`src/rtl/mux_arb_pkg.sv`:
```
// Shared types for the two-requester round-robin arbiter.
package mux_arb_pkg;

  typedef enum logic [1:0] {
    IDLE   = 2'd0,
    GRANT0 = 2'd1,
    GRANT1 = 2'd2
  } state_t;

  typedef logic req_idx_t;

endpackage

```
`src/rtl/mux_arbiter_mux.sv`:
```
// Team 2:1 datapath mux, widened by parameter; s = 1 selects d1.
module mux #(
  parameter int WIDTH = 4
) (
  input  logic [WIDTH-1:0] d0,
  input  logic [WIDTH-1:0] d1,
  input  logic             s,
  output logic [WIDTH-1:0] y
);

  assign y = s ? d1 : d0;

endmodule

```
`src/rtl/mux_arbiter.sv`:
```
// Round-robin burst arbiter sharing one registered output stage between two
// valid/ready requesters; drives the select of the shared 2:1 data mux.
module mux_arbiter
  import mux_arb_pkg::*;
#(
  parameter int WIDTH     = 4,
  parameter int MAX_BURST = 4
) (
  input  logic             clk,
  input  logic             rst,
  input  logic             req0_valid,
  input  logic [WIDTH-1:0] req0_data,
  input  logic             req0_last,
  output logic             req0_ready,
  input  logic             req1_valid,
  input  logic [WIDTH-1:0] req1_data,
  input  logic             req1_last,
  output logic             req1_ready,
  output logic             out_valid,
  output logic [WIDTH-1:0] out_data,
  output logic             out_last,
  output req_idx_t         out_src,
  input  logic             out_ready,
  output logic             sel,
  output state_t           state
);

  // Handshake: a beat moves when valid && ready on the same rising edge;
  // ready never depends on the same requester's valid.

  localparam int CNT_W = $clog2(MAX_BURST + 1);
  localparam logic [CNT_W-1:0] CNT_CAP = CNT_W'(MAX_BURST - 1);

  state_t           state_next;
  logic             prio, prio_next;
  logic [CNT_W-1:0] beat_cnt, beat_cnt_next;
  logic [WIDTH-1:0] mux_data;
  logic             slot_free;
  logic             xfer;
  logic             xfer_last;
  req_idx_t         src;

  mux #(.WIDTH(WIDTH)) u_mux (
    .d0(req0_data),
    .d1(req1_data),
    .s (sel),
    .y (mux_data)
  );

  // Output stage can take a beat if empty or being drained this cycle.
  assign slot_free = !out_valid || out_ready;

  always_comb begin
    state_next    = state;
    prio_next     = prio;
    beat_cnt_next = beat_cnt;
    req0_ready    = 1'b0;
    req1_ready    = 1'b0;
    xfer          = 1'b0;
    xfer_last     = 1'b0;
    src           = 1'b0;
    unique case (state)
      IDLE: begin
        if (req0_valid && req1_valid) state_next = prio ? GRANT1 : GRANT0;
        else if (req0_valid)          state_next = GRANT0;
        else if (req1_valid)          state_next = GRANT1;
      end
      GRANT0: begin
        req0_ready = slot_free;
        xfer       = req0_valid && slot_free;
        xfer_last  = req0_last || (beat_cnt == CNT_CAP);
        src        = 1'b0;
      end
      GRANT1: begin
        req1_ready = slot_free;
        xfer       = req1_valid && slot_free;
        xfer_last  = req1_last || (beat_cnt == CNT_CAP);
        src        = 1'b1;
      end
      default: state_next = IDLE;
    endcase
    if (xfer) begin
      if (xfer_last) begin
        state_next    = IDLE;
        prio_next     = !src;
        beat_cnt_next = '0;
      end else begin
        beat_cnt_next = beat_cnt + CNT_W'(1);
      end
    end
  end

  always_ff @(posedge clk or posedge rst) begin
    if (rst) begin
      state    <= IDLE;
      prio     <= 1'b0;
      beat_cnt <= '0;
      sel      <= 1'b0;
    end else begin
      state    <= state_next;
      prio     <= prio_next;
      beat_cnt <= beat_cnt_next;
      sel      <= (state_next == GRANT1);
    end
  end

  // Output register holds its beat while the consumer stalls.
  always_ff @(posedge clk or posedge rst) begin
    if (rst) begin
      out_valid <= 1'b0;
      out_data  <= '0;
      out_last  <= 1'b0;
      out_src   <= 1'b0;
    end else if (xfer) begin
      out_valid <= 1'b1;
      out_data  <= mux_data;
      out_last  <= xfer_last;
      out_src   <= src;
    end else if (out_ready) begin
      out_valid <= 1'b0;
    end
  end

endmodule

```
`config.mk`:
```
export PLATFORM = ihp-sg13g2
export DESIGN_NAME = mux_arbiter
export DESIGN_NICKNAME = d
export VERILOG_FILES = /design/src/rtl/mux_arb_pkg.sv /design/src/rtl/mux_arbiter_mux.sv /design/src/rtl/mux_arbiter.sv
export SDC_FILE = /design/constraint.sdc
export NUM_CORES = 1
export LEC_CHECK = 0
export ABC_AREA = 1
export BUFFER_PORTS_ARGS = -buffer_cell sg13g2_buf_4
export CORE_AREA = 30 30 93 96
export DETAILED_ROUTE_END_ITERATION = 7
export DIE_AREA = 0 0 123 126
export SYNTH_ARGS = -nofsm -noshare
export SYNTH_HDL_FRONTEND = slang
export SYNTH_HIERARCHICAL = 1
export SYNTH_SLANG_ARGS = --single-unit
```
`constraint.sdc`:
```
create_clock -name clk -period 1.4 [get_ports clk]
set_input_delay 0.21 -clock clk [delete_from_list [all_inputs] [get_ports clk]]
set_output_delay 0.21 -clock clk [all_outputs]
set_load 0.01 [all_outputs]
```
# Yosys cells after proc, flatten, opt, wreduce, memory -nomap -nowiden
# Index checks and enable logic that the tools add are counted.
# op_classes
n_addsub,1
n_mul,0
div,0
order_cmp,0
eq_ne,4
shift,0
muxes,16
bitwise_logic,0
n_reduce_logical,12
# ops
op,n
$mux W2,6
$mux W1,5
$eq A2 B2 Y1 const B,2
$mux W4,1
$pmux W1 S2,2
$pmux W2 S2,1
$add A3 B1 Y3 const B,1
$eq A3 B2 Y1 const B,1
$logic_and A1 B1 Y1,3
$logic_or A1 B1 Y1,3
$mux W3,1
$eq A2 B1 Y1 const B,1
$logic_not A1 Y1,2
$logic_not A2 Y1,1
$reduce_and A2 Y1,1
$reduce_bool A2 Y1,1
$reduce_or A2 Y1,1
# word_totals
register_bits,14
latchBits,0
mem_bits_rw,0
rom_bits,0
inputBits,15
output_inout_bits,12
word_cells,41
n_memories,0

# Longest topological paths before layout
# Gate-level depths: netlist of run 1.
# depth
depth_word,7
mapped_depth,8

# By module
# Netlist of run 1, hierarchy kept.
# by_module_without_submodules
mod,n_inst,cells_each,area_each_um2
mux_arbiter,1,92,1299.1
mux,1,13,127.0

# Worst setup path before layout of run 1
# No wires, ideal clock.
# synth_timing
path_kind,reg-to-reg
start,reg sel (netlist name)
end,reg out_src
setup_time_ns,0.129
arrival_ns,0.804
required_time_ns,1.271
slack_ns,0.467
stages_incl_launch_ff,8
path_buffers,1
synth_period_minus_slack_ns,0.933
cell_sequence,dfrbpq_1 > inv_2 > nor2_1 > nand2_1 > nand2_1 > nand2_2 > buf_8 > o21ai_1
# synth_rtl
item,line_no,rtl
to (signal assigned),mux_arbiter.sv:118,out_src <= src;
to (decl),mux_arbiter.sv:22,"output req_idx_t out_src,"

# Worst setup path after layout of run 1
# layout_timing
start,reg state[0]
end,reg out_data[0]
# layout_via
elab_chain_cells,2
elab_cells_between_ends,3
cone_classes,eq/ne: 2; mux: 1
# layout_rtl
item,line_no,rtl
from (decl),mux_arbiter.sv:25,output state_t state
from (signal assigned),mux_arbiter.sv:100,state <= state_next;
$eq A2 B2 Y1 / $eq A2 B1 Y1 (equally long branches),mux_arbiter.sv:62,unique case (state)
$pmux W1 S2 (*),mux_arbiter.sv:62,
to (signal assigned),mux_arbiter.sv:116,out_data <= mux_data;
to (decl),mux_arbiter.sv:20,"output logic [WIDTH-1:0] out_data,"
# Mark *: on every way between the ends. The rest lies on a longest branch, timed or not.
# A chain may end at the register's enable or synchronous reset.

==> results of run 1 <==
cell type report:
type,instances,area (µm²),area share (%)
repair buffers,29,399.2,21.85
clock buffers,3,27.22,1.490
inverters,14,88.91,4.866
flip-flops and latches,13,636.9,34.86
clock inverters,1,5.443,0.2979
multi-input cells,76,669.5,36.64
state kept, by name, summed over array words and instances (netlist names):
signal,count
sel,1
out_last,1
out_data,4
beat_cnt,3
out_valid,1
prio,1
state,1
out_src,1
how the worst max path moves through the flow:
stage              from     endpoint  slack [ns]  depth (start not counted)
6_report       state[0]  out_data[0]        0.33                          8
3_3_place_gp        sel  out_data[0]        0.43                          7
4_1_cts        state[0]   req1_ready        0.33                          4
3_5_place_dp   state[0]  out_data[0]        0.37                          8
2_1_floorplan       sel      out_src        0.47                          7
5_1_grt        state[0]  out_data[2]        0.22                          8
power by group through the flow:
| stage | Sequential, W | Combinational, W | Clock, W |
|---|---|---|---|
| after floorplan | 0.000849 | 0.000457 | 0 |
| after global placement | 0.000835 | 0.000757 | 0 |
| after detailed placement | 0.000838 | 0.000770 | 0 |
| after CTS | 0.000826 | 0.000772 | 0.000126 |
| after global routing | 0.000836 | 0.000846 | 0.000139 |
| final | 0.000822 | 0.000761 | 0.000122 |
per-stage QoR:
step / std cells / instance area [µm²] / hold slack (ns)
after floorplan: 105 / 1426 / 0.2687
after global placement: 132 / 1794 / 0.2868
after detailed placement: 132 / 1794 / 0.2924
after CTS: 136 / 1827 / 0.2794
after global routing: 136 / 1827 / 0.2753
final: 136 / 1827 / 0.2855
worst max-delay path, cell delays in order, from the launching register on:
cell and delay (ns):
sg13g2_dfrbpq_1 0.27, sg13g2_inv_4 0.04, sg13g2_nand2_2 0.12, sg13g2_nand2_1 0.06, sg13g2_nand2_1 0.07, sg13g2_nand2_2 0.09
sg13g2_buf_1 0.16, sg13g2_nand2_1 0.08, sg13g2_o21ai_1 0.04
cells by family (layout without fill, tap and decap cells):
kind of cell,after synthesis,count (layout)
xor gates and xnor gates,2,2
and+or+nand+nor,65,65
DFF,13,13
buffers and inverters,16,47
AOI/OAI and AO/OA,9,9
Yosys cell counts, drive strengths merged:
cell,instances
inv,14
nor3,1
xor2,1
a21oi,2
nand3b,2
nand3,3
nor2,12
buf,2
nand2,42
xnor2,1
o21ai,7
dfrbpq,13
nand2b,2
nor2b,3
routing by layer:
layer / vias up / track usage [%]
Metal5: - / 0
Metal3: 6 / 4.007
Metal4: 0 / 0
Metal2: 302 / 7.679
Metal1: 394 / -
==> impl_summary.md, run 1 <==
STA
Clock skew on the completed layout was measured at 0.002938 ns. The transition at the pin with the smallest max-transition slack is 0.2087 ns. Once routing completed, OpenROAD measured the worst setup slack at 0.3331 ns.

The hold violation total from the final report is 0. The total negative slack for setup checks is 0 ns. Setup violations remaining at the end of the flow were counted as 0.

The shortest clock period the worst path allows after layout is 1.067 ns. The number of max-fanout violations in the final report is 0. The achievable frequency is 0.9373 GHz.

The final critical path takes up 76.20% of the cycle. The normalized max-slew margin is 91.68%. Setup repair after global routing left no endpoint under its margin. The number of pins exceeding their max-slew limit in the final report is 0.

Yosys
For this run, the number of Yosys warnings is 4. The complex-gate fraction of the synthesized area is 6.107%. The mean area per synthesized cell is 13.58 µm². The area fraction in and, or, nand and nor cells after synthesis is 38.80%. When the netlist entered floorplanning its net count stood at 120.

Summed over its instances, the top area cell type makes up 44.66% of the synthesized netlist area. Summing the areas of all xor and xnor instances in the mapped netlist gives 2.036% of the synthesized area. In this run, synthesis produced a sequential element count of 13. The register area share after synthesis is 44.66%. By area, the combinational part of the netlist is dominated by simple AND/OR/NAND/NOR gates.

The biggest area contributor in the post-synthesis netlist is sg13g2_dfrbpq_1. The post-synthesis instance area is 0.001426 mm². By area the synthesized netlist is led by sg13g2_dfrbpq_1 45%, sg13g2_nand2_1 14%, sg13g2_nand2_2 11%. The number of instances in the synthesized netlist is 105. The portion of synthesized area spent on multiplexers is 0%.

Counting distinct cell types in the post-synthesis netlist gives 20.

Power
The internal power component is 0.001132 W. The total power consumption of the routed design is 0.001705 W. Net switching is 33.58% of the power. For this design the static power due to leakage is 145.4 nW. The sequential power share is 48.2%. The analysis attributes to net switching a power of 0.0005724 W. The clock network power share is 7.2%.

The relative contribution of combinational cells to total power is 44.6%. The maximum vdd ir drop is 0.004054 V. For this design the ratio of total power to cell area is 932.9 mW/mm².

Routing
The number of DRC markers after the initial detailed-route iteration is 17. The final routed DRC violation total is 0. The detailed-route wire length per cell is 22.90 µm. The remaining number of nets flagged by the antenna check after routing is 0. The Metal2 wire length is 1876 µm. In the routed layout, each cell is associated on average with a via count of 5.162. After detailed routing, the total wire length is 3115 µm.

After detailed routing, no signal wire sits above Metal4. The length of routed Metal3 wiring is 1220 µm. The detailed-routing iteration count for the pre-antenna-repair pass is 4.

The overall via count from detail_route is 702. The routed design uses 18 µm of Metal4 wire.

Critical path
The reg-to-reg critical path startpoint is state[0]. In this run the critical register-to-register path is captured at out_data[0]. The critical path launch point type is a flop.

Along the worst path, the maximum fanout reaches 8. The arrival time of data at the critical path endpoint is 1.11 ns. The worst register-to-register path has a depth of 8. The setup slack of the most critical reg-to-reg path is 0.33 ns. The required time reported for the critical path endpoint is 1.44 ns. The critical path class is flop to flop. The element type at the critical path end is a flop.

Status
The flow ran to the end, and the final reports show no timing, DRC or antenna violations.

Placed design
At the end of routability-driven placement, the weighted congestion stood at 0.4939. The post-placement worst setup slack is 0.3710 ns. The count of port buffers added during placement is 26. After legalization and detailed placement, the total HPWL measured 2722 µm.

Finish
The antenna diode count is 0. The number of inserted filler cells in the final layout is 260. For this run, the post-layout net count is 152. The post-route netlist has 35.29% of its cells at a drive strength greater than 1. The post-synthesis to final-layout area growth is 28.12%. The library cells used most frequently in the layout, excluding fill and tap cells, are 28 x sg13g2_nand2_1, 26 x sg13g2_buf_4, 14 x sg13g2_nand2_2, 13 x sg13g2_dfrbpq_1, 12 x sg13g2_inv_1. Leaving out fill and tap cells, the most frequent cell in the layout is sg13g2_nand2_1. Measured on the finished design, the core utilization comes to 45.57%.

Floorplan
The total area inside the core boundary comes to 0.004010 mm². For this design the top-level I/O count stands at 27. From left edge to right edge, the die measures 123 µm. The number of well taps is 0. The number of placement rows is 17.

The die area is 0.01550 mm². For this configuration, the core starts out at a cell density of 35.57%. The die height is 126 µm.

Min path
For hold timing, the worst endpoint is out_data[3]. The cell count of the worst hold path is 5. In this run the most critical hold path is launched from req0_data[3]. The worst min-delay path category is input pin to flop.

Clock tree
The TritonCTS clock tree is built. The root buffer cell is sg13g2_buf_2. For the worst-skew pair, the clock arrives at the later sink with an insertion delay of 0.17 ns. The clock transition time at the flip-flop clock pins of the worst setup and hold paths is 0.08 ns. The deepest clock path buffer count is 2. Gates resized during post-CTS repair numbered 0. The number of CTS-inserted buffers is 3. The CTS sink count is 13. Once the clock tree was built, the setup fixing pass inserted 0 buffers. The number of hold buffers added after CTS was 0.

CTS built an H-tree with a depth of 1.

Global routing
The pin count of the biggest net entering global routing is 9. The initial antenna violation count is 0. The first global-routing pass estimated 4716 µm of wire.

The number of global-route vias before repair came to 734. The aggregate global-route resource usage is 2.803%. The remaining global-route overflow is 0.

Run
The tool flagged a number of max-cap violations equal to 0.
(Power assumes the default switching activity.)
==> run 2, diff against run 1 <==
==> constraint.sdc (replaced) <==
create_clock -name clk -period 1.1 [get_ports clk]
set_input_delay 0.165 -clock clk [delete_from_list [all_inputs] [get_ports clk]]
set_output_delay 0.165 -clock clk [all_outputs]
set_load 0.01 [all_outputs]
==> impl_summary.md, run 2 (synthesized netlist as in run 1, its figures left out) <==
Finish
The library cells used most frequently in the layout, excluding fill and tap cells, are 28 x sg13g2_nand2_1, 28 x sg13g2_buf_4, 14 x sg13g2_nand2_2, 12 x sg13g2_inv_1. The final non-filler cell total is 141 (+3.7%). The layout net count is 157 (+3.3%). Compared with the post-synthesis result, the final layout area differs by 31.93%. The antenna diode count is 0 (unchanged). The fraction of layout cells with a size suffix above 1 was 36.88% (+1.6 points). The flip-flop count of the largest register, all copies and words added was 4 (unchanged). The largest registers in the layout are out_data x4, beat_cnt x3. out_data holds more flip-flops than any other register.

Critical path
The worst setup path is captured at a flop. The critical path launch point type is a flop. The largest fanout on the critical path is 8 (unchanged). The arrival time of data at the critical path endpoint is 1.07 ns (-0.04 ns). The critical path in this run is classified as flop to flop. The required time reported for the critical path endpoint was 1.15 ns (-0.29 ns).

Clock tree
The hold buffer count at CTS is 0 (unchanged). The number of CTS-inserted buffers came to 3 (unchanged). The deepest clock path buffer count is 2 (unchanged). The level count of the clock H-tree was 1 (unchanged).

The CTS sink count is 13 (unchanged). The TritonCTS clock tree is built. The clock network latency to the later pin of the worst-skew pair is 0.17 ns (about the same).

The clock transition time at the flip-flop clock pins of the worst setup and hold paths came to 0.08 ns (about the same). The tree is rooted in a sg13g2_buf_2.

Routing
The number of DRC markers after the initial detailed-route iteration was 24 (+7). The length of routed Metal3 wiring is 1279 µm (+4.8%). The detailed-routing iteration count for the pre-antenna-repair pass came to 3 (-1). The Metal2 wire length is 1870 µm (-0.32%). The overall via count from detail_route came to 733 (+4.4%). The remaining number of nets flagged by the antenna check after routing is 0 (unchanged). The via-per-instance ratio is 5.199 (+0.71%). The total detailed-routing wirelength is 3184 µm (+2.2%). The routed length on Metal4 is 34 µm (+89%). The detailed-route wire length per cell was 22.58 µm (-1.4%). The final routed DRC violation total is 0 (unchanged).

Floorplan
The die area is 0.01550 mm² (unchanged). The width of the die came to 123 µm (unchanged). The die height is 126 µm (unchanged). The number of well taps is 0 (unchanged). The number of placement rows came to 17 (unchanged). The area of the core came to 0.004010 mm² (unchanged). The total I/O pin count is 27 (unchanged). The initial core utilization is 35.57% (unchanged).

Power
The static leakage power is 143.4 nW (-1.4%). The maximum vdd ir drop is 0.008940 V (+120%). The power per cell area is 1185 mW/mm² (+27%).

Global routing
The initial antenna violation count came to 0 (unchanged). The remaining global-route overflow was 0 (unchanged). The aggregate global-route resource usage is 2.880% (+0.077 points). The global-route wire length before repair is 4816 µm (+2.1%). The pin count of the biggest net entering global routing is 9 (unchanged).

The number of global-route vias before repair is 747 (+1.8%).

Status
The flow ran to the end, and the final reports show no timing, DRC or antenna violations.

Placed design
The half-perimeter wire length after placement is 2718 µm (-0.13%). The number of cells after detailed placement is 133 (+0.76%). The final weighted congestion of routability-driven global placement is 0.4939 (unchanged). The count of port buffers added during placement was 26 (unchanged).

STA
The hold violation total from the final report is 0 (unchanged). The normalized max-slew margin is 91.10% (-0.57 points). The worst hold margin came to 0.2326 ns (-0.05288 ns).

The achievable frequency is 0.9854 GHz (+5.1%). The total negative slack for setup checks is 0 ns (unchanged). The number of max-fanout violations in the final report is 0 (unchanged).

The transition at the pin with the smallest max-transition slack is 0.2231 ns (+0.01439 ns). The number of pins exceeding their max-slew limit in the final report is 0 (unchanged). The count of endpoints failing setup in the final report was 0 (unchanged).

The shortest clock period the worst path allows after layout was 1.015 ns (-0.05205 ns). The period utilization came to 92.25% (+16 points). Setup repair after global routing left no endpoint under its margin.

The final worst clock skew came to 0.0003081 ns (-0.002630 ns).

Run
The number of max-cap violations is 0 (unchanged).

Min path
The path class of the tightest hold or removal check is input pin to flop.
==> run 2: power by group <==
group | switching (W) | internal (W)
sequential | 0.000117 | 0.000939
clock | 0.000101 | 0.0000578
combinational | 0.000521 | 0.000492
total | 0.000739 | 0.00149
==> run 2: stage by stage <==
step | power [W] | worst slack (ns) | area (µm²) | utilization, %
6_report | 0.002229 | 0.08520 | 1882 | 46.92
5_1_grt | 0.002385 | 0.01257 | 1882 | 46.92
4_1_cts | 0.002194 | 0.03809 | 1842 | 45.93
3_5_place_dp | 0.002046 | 0.05084 | 1809 | 45.11
3_3_place_gp | 0.002028 | 0.1247 | 1809 | 45.11
2_1_floorplan | 0.001662 | 0.1672 | 1426 | -
==> run 2: cell type report <==
class,instances,area (µm²)
flip-flops and latches,13,640.5
clock inverters,1,5.443
inverters,14,88.91
repair buffers,34,450.0
clock buffers,3,27.22
fillers,251,2128
multi-input cells,76,669.5
==> run 2: timing repair <==
| action | 4_1_cts | 5_1_grt |
|---|---|---|
| setup endpoints to repair | 0 | 4 |
| resized for setup | 0 | 2 |
| setup buffers | 0 | 4 |
==> run 2: worst paths after layout <==
kind	start	to	slack, ns	cells past startpoint
max in group asynchronous	rst	beat_cnt[1]	0.57	3
worst min register to register	prio	prio	0.31	2
worst max-delay path	state[0]	out_data[2]	0.09	7
worst max register to register	state[0]	out_data[2]	0.09	7
min in group asynchronous	rst	sel	0.37	2
worst min-delay path	req0_data[3]	out_data[3]	0.23	5
==> run 2: layer usage <==
metal | global-route usage (%) | share of wire (%) | vias up
Metal1 | - | - | 401
Metal2 | 7.679 | 59 | 320
Metal3 | 4.277 | 40 | 12
Metal4 | 0 | 1.1 | 0
Metal5 | 0 | 0 | -
==> run 2: worst max-delay path, stage by stage (launching register included) <==
cell and delay, ns:
sg13g2_dfrbpq_2 0.25, sg13g2_inv_4 0.04, sg13g2_nand2_2 0.07, sg13g2_buf_4 0.10, sg13g2_a21oi_2 0.06, sg13g2_nand2_2 0.11
sg13g2_buf_1 0.16, sg13g2_o21ai_1 0.11
==> run 3, diff against run 2 <==
==> constraint.sdc (replaced) <==
create_clock -name clk -period 1.1 [get_ports clk]
set_input_delay 0.22 -clock clk [delete_from_list [all_inputs] [get_ports clk]]
set_output_delay 0.22 -clock clk [all_outputs]
set_load 0.01 [all_outputs]
==> impl_summary.md, run 3 (synthesized netlist as in run 1, its figures left out) <==
Status
The run finished with clean final reports.

Clock tree
The clock network latency to the later pin of the worst-skew pair is 0.17 ns (about the same). The CTS sink count is 13 (unchanged). The root buffer cell is sg13g2_buf_2. The number of CTS-inserted buffers is 3 (unchanged). The deepest clock path buffer count is 2 (unchanged). The TritonCTS clock tree is built. The clock transition time at the flip-flop clock pins of the worst setup and hold paths is 0.08 ns (about the same). The level count of the clock H-tree is 1 (unchanged). The hold buffer count at CTS was 0 (unchanged).

Floorplan
The number of placement rows came to 17 (unchanged). The total I/O pin count is 27 (unchanged). The die area came to 0.01550 mm² (unchanged). The area of the core came to 0.004010 mm² (unchanged). The die height came to 126 µm (unchanged).

The number of well taps was 0 (unchanged). The width of the die is 123 µm (unchanged). The initial core utilization was 35.57% (unchanged).

STA
The total negative slack for setup checks is 0 ns (unchanged). The period utilization came to 91.21% (-1.0 points). The count of endpoints failing setup in the final report is 0 (unchanged).

The final worst clock skew is 0.006926 ns (+0.006618 ns). The normalized max-slew margin came to 91.55% (+0.45 points). The number of pins exceeding their max-slew limit in the final report is 0 (unchanged).

The worst hold margin was 0.2930 ns (+0.06036 ns). The transition at the pin with the smallest max-transition slack is 0.2119 ns (-0.01119 ns). The hold violation total from the final report was 0 (unchanged). The achievable frequency is 0.9967 GHz (+1.1%).

Setup repair after global routing left no endpoint under its margin. The number of max-fanout violations in the final report was 0 (unchanged). The shortest clock period the worst path allows after layout came to 1.003 ns (-0.01152 ns).

Power
The maximum vdd ir drop came to 0.01707 V (+91%). The total power consumption of the routed design is 0.002173 W (-2.5%). The static leakage power is 145.3 nW (+1.4%).

The power per cell area was 1177 mW/mm² (-0.68%).

Global routing
The remaining global-route overflow is 0 (unchanged). The pin count of the biggest net entering global routing came to 9 (unchanged). The initial antenna violation count is 0 (unchanged). The global-route wire length before repair was 4824 µm (+0.17%). The number of global-route vias before repair came to 742 (-0.67%). The aggregate global-route resource usage is 2.886% (+0.0064 points).

Critical path
The required time reported for the critical path endpoint was 0.88 ns (-0.27 ns). The worst reg2reg path depth is 8 (+1). The arrival time of data at the critical path endpoint is 0.78 ns (-0.29 ns). The element type at the critical path end is an output pin. The number of buffer and inverter instances along the worst setup path is 2 (-1). The setup slack of the most critical reg-to-reg path is 0.12 ns (+0.03 ns). On the critical path, the stage with the largest delay is an instance of sg13g2_dfrbpq_2. The worst register-to-register path ends at out_data[2]. The cell family with the largest share of critical-path delay is flip-flops. The worst setup path is of the flop to output pin kind.

The largest fanout on the critical path is 8 (unchanged). The delay of the slowest critical-path stage was 0.25 ns (about the same). The worst register-to-register path begins at state[0]. The signal on the critical path passes through inv_4, nand2_2, nor2_1, buf_4.

The critical path launch point type is a flop.

Min path
The destination of the worst hold path is out_data[3]. The worst hold path begins at req0_data[3]. The cell count of the worst hold path is 5 (unchanged).

The path class of the tightest hold or removal check is input pin to flop.

Routing
The number of DRC markers after the initial detailed-route iteration came to 21 (-13%). The detailed-route wire length per cell is 22.53 µm (-0.23%). The total detailed-routing wirelength is 3064 µm (-3.8%). The remaining number of nets flagged by the antenna check after routing is 0 (unchanged). The final routed DRC violation total came to 0 (unchanged).

The detailed-routing iteration count for the pre-antenna-repair pass is 4 (+1). The overall via count from detail_route is 669 (-8.7%). The via-per-instance ratio is 4.919 (-5.4%).

Finish
The library cell used most frequently in the layout, excluding fill and tap cells, is sg13g2_nand2_1. The finished layout cell area was 0.001847 mm² (-1.8%). The antenna diode count is 0 (unchanged). The flip-flop count of the largest register, all copies and words added is 4 (unchanged). The post-synthesis to final-layout area growth is 29.52%. The layout net count is 152 (-3.2%). In the layout the commonest cells are 28 x sg13g2_nand2_1, 26 x sg13g2_buf_4, 14 x sg13g2_nand2_2, 12 x sg13g2_inv_1, 12 x sg13g2_dfrbpq_1.

The final non-filler cell total is 136 (-3.5%). The fraction of layout cells with a size suffix above 1 is 37.50% (+0.62 points). The largest registers in the layout are out_data x4, beat_cnt x3. Ranked by flip-flop count, first place goes to out_data.

Placed design
The half-perimeter wire length after placement is 2666 µm (-1.9%). The number of cells after detailed placement is 132 (-0.75%). The final weighted congestion of routability-driven global placement is 0.4942 (about the same). The post-place instance area is 0.001813 mm² (+0.20%). The count of port buffers added during placement is 26 (unchanged).

Run
The number of max-cap violations is 0 (unchanged).
[run 3: cell types whose count changed in the layout (fill, tap and decap cells not counted)]
cell / before / now
sg13g2_buf_1: 6 / 1
sg13g2_buf_4: 28 / 26
sg13g2_buf_2: 3 / 4
sg13g2_buf_8: 0 / 1
sg13g2_dfrbpq_1: 11 / 12
sg13g2_dfrbpq_2: 2 / 1
[run 3: worst max path at each step]
stage | from | to | slack, ns | cells after the start
2_1_floorplan | sel | out_src | 0.17 | 7
3_5_place_dp | state[0] | out_data[1] | 0.09 | 7
5_1_grt | sel | out_data[0] | 0.0009 | 7
3_3_place_gp | state[0] | prio | 0.16 | 7
4_1_cts | state[0] | req1_ready | 0.04 | 4
6_report | state[0] | req1_ready | 0.1 | 4
[run 3: worst reg2reg max path: cells and delay by family (launching register included)]
family | cells | stage delay, ns
AO/OA/AOI/OAI | 1 | 0.04
buffers and inverters | 2 | 0.17
flip-flops | 1 | 0.25
AND/OR/NAND/NOR | 5 | 0.39
[run 3: area by class of cell]
type / instances / area, µm²
Fill cell: 257 / 2163
Multi-Input combinational cell: 76 / 669.5
Sequential cell: 13 / 638.7
Timing Repair Buffer: 29 / 417.3
Inverter: 14 / 88.91
Clock buffer: 3 / 27.22
Clock inverter: 1 / 5.443
[run 3: what timing repair did]
item	in CTS	in global routing
setup endpoints to repair	0	5
setup buffers	0	0
resized for setup	0	1
[run 3: power by group]
part	internal (W)	total [W]	switching [W]
Clock	0.0000577	0.000154	0.0000964
Sequential	0.000937	0.00105	0.000115
Combinational	0.000456	0.000967	0.000511
Total	0.00145	0.00217	0.000722
[run 3: metal layers]
metal   part of all wire (%)  GRT usage, %  routed length [µm]  vias to the layer above
Metal1                     -             -                   -                      390
Metal2                    59         7.828                1822                      275
Metal3                    40         4.187                1226                        4
Metal4                  0.49             0                  15                        0
Metal5                     0             0                   0                        -
[run 3: per-stage QoR]
step           util, %  setup WS (ns)
3_5_place_dp     45.20        0.09082
6_report         46.06        0.09672
2_1_floorplan        -         0.1672
4_1_cts          46.02        0.03902
3_3_place_gp     45.20         0.1585
5_1_grt          46.06      0.0009071
